[src/rtl/imem_prog_if.sv]
// Fetch and load-port bundle between the CPU front end (or a boot loader) and imem_prog.
// The master drives requests and writes; the slave is the instruction memory.
interface imem_prog_if #(
    parameter int DATA_W = 32,
    parameter int DEPTH  = 64
);
    localparam int ADDR_W = $clog2(DEPTH);

    logic              rd_req;
    logic [31:0]       pc;
    logic              rd_valid;
    logic [DATA_W-1:0] instruction;
    logic              oob;
    logic              past_end;
    logic              wr_en;
    logic [ADDR_W-1:0] wr_addr;
    logic [DATA_W-1:0] wr_data;
    logic [ADDR_W:0]   prog_len;

    modport master (
        output rd_req, pc, wr_en, wr_addr, wr_data,
        input  rd_valid, instruction, oob, past_end, prog_len
    );

    modport slave (
        input  rd_req, pc, wr_en, wr_addr, wr_data,
        output rd_valid, instruction, oob, past_end, prog_len
    );
endinterface

[src/rtl/imem_prog.sv]
// Loadable instruction memory with a fixed-latency fetch pipeline, range flags
// and a program-length high-water mark.
module imem_prog #(
    parameter int                 DATA_W         = 32,
    parameter int                 DEPTH          = 64,
    parameter int                 READ_LAT       = 1,
    parameter logic [DATA_W-1:0]  NOP_WORD       = '0,
    parameter bit                 CLEAR_ON_RESET = 1'b0
) (
    input  logic         clk,
    input  logic         reset,
    imem_prog_if.slave   bus
);
    localparam int ADDR_W = $clog2(DEPTH);

    logic [DATA_W-1:0] mem [DEPTH];
    logic [ADDR_W:0]   prog_len_q;
    logic [ADDR_W:0]   wr_len;
    logic [ADDR_W-1:0] pc_idx;
    logic              oob_s1;
    logic              past_end_s1;

    logic [READ_LAT-1:0] vld_q;
    logic [READ_LAT-1:0] oob_q;
    logic [READ_LAT-1:0] pe_q;
    logic [DATA_W-1:0]   data_q [READ_LAT];

    // Full 32-bit compares so that large pc values never alias into the array.
    assign pc_idx      = bus.pc[ADDR_W-1:0];
    assign oob_s1      = (bus.pc >= 32'(DEPTH));
    assign past_end_s1 = (bus.pc >= 32'(prog_len_q));
    assign wr_len      = {1'b0, bus.wr_addr} + (ADDR_W+1)'(1);

    // Storage array; a write presented during reset is dropped.
    always_ff @(posedge clk) begin
        if (reset) begin
            if (CLEAR_ON_RESET) begin
                for (int i = 0; i < DEPTH; i++) begin
                    mem[i] <= NOP_WORD;
                end
            end
        end else if (bus.wr_en) begin
            mem[bus.wr_addr] <= bus.wr_data;
        end
    end

    // High-water mark; wr_addr tops out at DEPTH-1 so this saturates at DEPTH.
    always_ff @(posedge clk) begin
        if (reset) begin
            prog_len_q <= '0;
        end else if (bus.wr_en && (wr_len > prog_len_q)) begin
            prog_len_q <= wr_len;
        end
    end

    // Valid shifts every cycle; payload only advances behind a valid entry so
    // the output stage holds its last real result across bubbles.
    always_ff @(posedge clk) begin
        if (reset) begin
            vld_q <= '0;
            oob_q <= '0;
            pe_q  <= '0;
            for (int s = 0; s < READ_LAT; s++) begin
                data_q[s] <= NOP_WORD;
            end
        end else begin
            vld_q[0] <= bus.rd_req;
            if (bus.rd_req) begin
                data_q[0] <= oob_s1 ? NOP_WORD : mem[pc_idx];
                oob_q[0]  <= oob_s1;
                pe_q[0]   <= past_end_s1;
            end
            for (int s = 1; s < READ_LAT; s++) begin
                vld_q[s] <= vld_q[s-1];
                if (vld_q[s-1]) begin
                    data_q[s] <= data_q[s-1];
                    oob_q[s]  <= oob_q[s-1];
                    pe_q[s]   <= pe_q[s-1];
                end
            end
        end
    end

    assign bus.rd_valid    = vld_q[READ_LAT-1];
    assign bus.instruction = data_q[READ_LAT-1];
    assign bus.oob         = oob_q[READ_LAT-1];
    assign bus.past_end    = pe_q[READ_LAT-1];
    assign bus.prog_len    = prog_len_q;
endmodule
[src/flat_wrapper.sv]
// flat-port wrapper written by rule: the top's interface ports become plain ports
module imem_prog_flat 
#(
    parameter int                 DATA_W         = 32,
    parameter int                 DEPTH          = 64,
    parameter int                 READ_LAT       = 1,
    parameter logic [DATA_W-1:0]  NOP_WORD       = '0,
    parameter bit                 CLEAR_ON_RESET = 1'b0
)
  (clk, reset, bus_rd_req, bus_pc, bus_wr_en, bus_wr_addr, bus_wr_data, bus_rd_valid, bus_instruction, bus_oob, bus_past_end, bus_prog_len);
  imem_prog_if #(.DATA_W(DATA_W), .DEPTH(DEPTH)) bus_i ();
  input  logic clk;
  input  logic reset;
  input wire logic [$bits(bus_i.rd_req)-1:0] bus_rd_req;
  input wire logic [$bits(bus_i.pc)-1:0] bus_pc;
  input wire logic [$bits(bus_i.wr_en)-1:0] bus_wr_en;
  input wire logic [$bits(bus_i.wr_addr)-1:0] bus_wr_addr;
  input wire logic [$bits(bus_i.wr_data)-1:0] bus_wr_data;
  output wire logic [$bits(bus_i.rd_valid)-1:0] bus_rd_valid;
  output wire logic [$bits(bus_i.instruction)-1:0] bus_instruction;
  output wire logic [$bits(bus_i.oob)-1:0] bus_oob;
  output wire logic [$bits(bus_i.past_end)-1:0] bus_past_end;
  output wire logic [$bits(bus_i.prog_len)-1:0] bus_prog_len;
  assign bus_i.rd_req = bus_rd_req;
  assign bus_i.pc = bus_pc;
  assign bus_i.wr_en = bus_wr_en;
  assign bus_i.wr_addr = bus_wr_addr;
  assign bus_i.wr_data = bus_wr_data;
  assign bus_rd_valid = bus_i.rd_valid;
  assign bus_instruction = bus_i.instruction;
  assign bus_oob = bus_i.oob;
  assign bus_past_end = bus_i.past_end;
  assign bus_prog_len = bus_i.prog_len;
  imem_prog #(.DATA_W(DATA_W), .DEPTH(DEPTH), .READ_LAT(READ_LAT), .NOP_WORD(NOP_WORD), .CLEAR_ON_RESET(CLEAR_ON_RESET)) u_core (.clk(clk), .reset(reset), .bus(bus_i));
endmodule
[config.mk]
export PLATFORM = ihp-sg13g2
export DESIGN_NAME = imem_prog_flat
export DESIGN_NICKNAME = d
export VERILOG_FILES = /design/src/rtl/imem_prog_if.sv /design/src/rtl/imem_prog.sv /design/src/flat_wrapper.sv
export SDC_FILE = /design/constraint.sdc
export NUM_CORES = 2
export LEC_CHECK = 0
export ABC_AREA = 0
export BUFFER_PORTS_ARGS = -buffer_cell sg13g2_buf_4
export CAP_MARGIN = 20
export CORE_MARGIN = 20
export CORE_UTILIZATION = 62
export CTS_CLUSTER_SIZE = 4
export DETAILED_ROUTE_END_ITERATION = 10
export PLACE_DENSITY_LB_ADDON = 0.3
export SLEW_MARGIN = 20
export SYNTH_ARGS = -nofsm -noshare
export SYNTH_HDL_FRONTEND = slang
export SYNTH_SLANG_ARGS = --single-unit
[constraint.sdc]
create_clock -name clk -period 1.95 [get_ports clk]
set_input_delay 0.195 -clock clk [delete_from_list [all_inputs] [get_ports clk]]
set_output_delay 0.195 -clock clk [all_outputs]
set_load 0.02 [all_outputs]
==> run metrics <==
CP Depth 10; Synth area leader dfrbpq_1; fin nets 9,501; compound-cell area share of the yosys netlist 1.17%; via count 64,168; Initial DRT Pass Iterations 5; element type at the critical path start input pin; root buf cell buf_16; gpl congestion 0.467; Crit Path Category input pin to flip-flop; vias in the first global route 66,770; Ports 116; Die H 575 um; synth unique cells 39; clk sink count 2,090; die width 575 um; Post-route DRC 0; failing checks fanout limit, setup timing; most frequent cell after synthesis mux2_1; Reg2Reg Depth 9; pin count of the biggest net entering global routing 17; overall routed net length 423 mm; Critical Path Fanout Max 8; Period minus WS final 1950 ps; CTS tree built; IO buf count 115; max_cap viols 0; Layout area overhead 30.4%; Starting Density 62.7%; CTS Buf Count 668; initial antenna violation count 5; Reg-to-Reg End u_core.bus.prog_len[5]; RSZ-0062 raised after global routing false; final hold vios 0; crit end category flip-flop; Pleak 5710 nW; Via density 6.75; run status finished with violations; worst path arrival time 2310 ps; Buf/Inv on CP 6; mux contribution to synthesized area 34.3%; post-route ant nets 0; Worst-path clk slew 20 ps; Synth top cells by count 2,137 x mux2_1, 2,090 x dfrbpq_1, 581 x mux4_1, 279 x buf_1, 250 x buf_4; power per cell area 632 mW/mm^2; cell breakdown of the critical path dlygate4sd3_1 > buf_4 > inv_1 > buf_1 > buf_1 > a21oi_1 > o21ai_1 > nand3_1 > buf_1 > nand2_1; gr usage total 16.1%; DR iter-0 viols 4,512; Metal2 wire length 225 mm; Core Area 0.283 sq mm; Max clock buf depth 4; top post-synthesis cells by area dfrbpq_1 58%, mux2_1 22%, mux4_1 12%; Final Cycle Share 100%; Max Freq 512 MHz; worst hold path depth 5; H-tree levels 7; Worst Path Required 2310 ps; Worst-Margin Slew 561 ps; wire per inst 44.5 um; Finished Core Util 81.8%; register bit total from synthesis 2,090; xor/xnor share of the synthesized area 0.0409%; Final Max Slew Viols 0; maximum VDD drop 18.9 mV; main combinational cell family by area after synthesis multiplexers; clock skew 39.5 ps; Setup TNS Final -3.80 ps; final worst slack -3.80 ps; grt ovf 0; Mapped Cells 6,129; Max-slew headroom 77.6%; hold_sp bus_wr_addr[4]; CP max stage delay 380 ps; row cnt 140; DP Wirelength 273 mm; CP delay by family, top buffers and inverters; RR Startpoint u_core.bus.prog_len[2]; final setup violating endpoints 1; Seq/Total Area, Yosys 57.7%; CTS resizes 0; Clk Latency, worst-skew pair 500 ps; Synth warnings 1; num tapcells 0; Mapped Area 0.178 sq mm; cell repeated most along the worst path buf_1; max-fanout violation count 2; share of the synthesized area in the top cell type 57.7%; Metal3 routed WL 174 mm; fraction of layout cells with a size suffix above 1 14.5%; Post-synth top flop dfrbpq_1; first-pass GRT wire length 604 mm; Syn Area/Cell 29.0 sq um; Simple-Gate Fraction of Synth Area 1.67%; Hold Crit Class input pin to flip-flop; DIE AREA 0.331 sq mm; hold endpoint u_core.bus.prog_len[4]; Metal4 WL post-DR 24.0 mm; critical path's slowest cell dlygate4sd3_1; FF-to-FF setup slack 120 ps
==> metal layers <==
metal | share of wire, % | global-route usage, %
Metal5 | 0.12 | 0.0326
Metal4 | 5.7 | 1.39
Metal3 | 41 | 24.1
Metal2 | 53 | 40.4
==> report_power, final <==
part	switching, mW	total, mW	internal (mW)
registers	1.42	64.2	62.8
logic	3.21	7.25	4.04
clock network	19.5	74.8	55.3
total	24.2	146	122
==> worst max-delay path by stage <==
stage                                 startpoint                      to  slack (ps)
after global placement                 bus_pc[0]    u_core.data_q[0][30]        -100
after floorplan           u_core.bus.prog_len[2]  u_core.bus.prog_len[2]         490
after detailed placement               bus_pc[0]     u_core.data_q[0][1]        -220
after global routing              bus_wr_addr[0]  u_core.bus.prog_len[5]          40
after CTS                         bus_wr_addr[0]  u_core.bus.prog_len[5]         160
final                                  bus_pc[3]    u_core.data_q[0][22]          -4
==> sequential cells by signal, summed over array words and instances (netlist names) <==
register / count
u_core.bus.rd_valid: 1
u_core.mem: 2048
u_core.data_q: 32
u_core.bus.prog_len: 7
u_core.bus.oob: 1
u_core.bus.past_end: 1
==> worst reg2reg max path, stage delays in order (launching register included) <==
cell           delay [ps]
dfrbpq_1              270
nand2b_1              160
and2_1                100
a221oi_1              150
o21ai_1               150
a21o_2                180
a21o_2                160
nand2_2                60
a221oi_1               70
dlygate4sd3_1         400
==> area by class of cell <==
type	instances	area, sq um
diodes	2	10.9
clock inverters	1	7.26
multi-input cells	3282	66000
fillers	7775	51500
clock buffers	745	33800
repair buffers	1277	14000
tie cells	2090	15200
flip-flops and latches	2090	102000
inverters	18	129
==> per-stage QoR <==
stage	instances	setup slack (ps)	total power, mW	cell area, sq um	hold slack (ps)
2_1_floorplan	8218	495	69.2	193000	299
3_3_place_gp	8713	-101	70.8	197000	277
3_5_place_dp	8714	-221	71.1	197000	280
4_1_cts	9502	159	146	231000	30.3
5_1_grt	9504	38.2	148	231000	58.4
6_report	9505	-3.80	146	231000	162
==> layout by cell type (no fill, tap or decap), types with 4 or more instances in the layout <==
cell type,count
o21ai_1,88
dlygate4sd3_1,42
a221oi_1,13
buf_2,242
nand4_1,6
nor4_1,11
and2_1,5
nand2b_1,48
or2_1,20
a21o_1,5
xnor2_1,4
nand3_1,25
a21oi_1,58
nor2_2,5
dfrbpq_1,2090
a22oi_1,39
nand2_1,89
tiehi,2090
mux2_1,2137
inv_1,13
mux4_1,581
nor3_1,15
buf_16,746
nor2b_1,33
buf_4,240
buf_8,128
buf_1,624
nor2_1,82
==> logic make-up after synthesis <==
group	after synthesis
multiplexers	2718
buffers and inverters	756
AO/OA/AOI/OAI	208
flip-flops	2090
other	1
XOR/XNOR	5
AND/OR/NAND/NOR	351
==> timing repair <==
action	CTS	global route
endpoints found under the setup margin	0	1
setup buffers	0	1
hold endpoints to repair	214	0
hold buffers	42	0
Power figures use the tool's default switching activity.
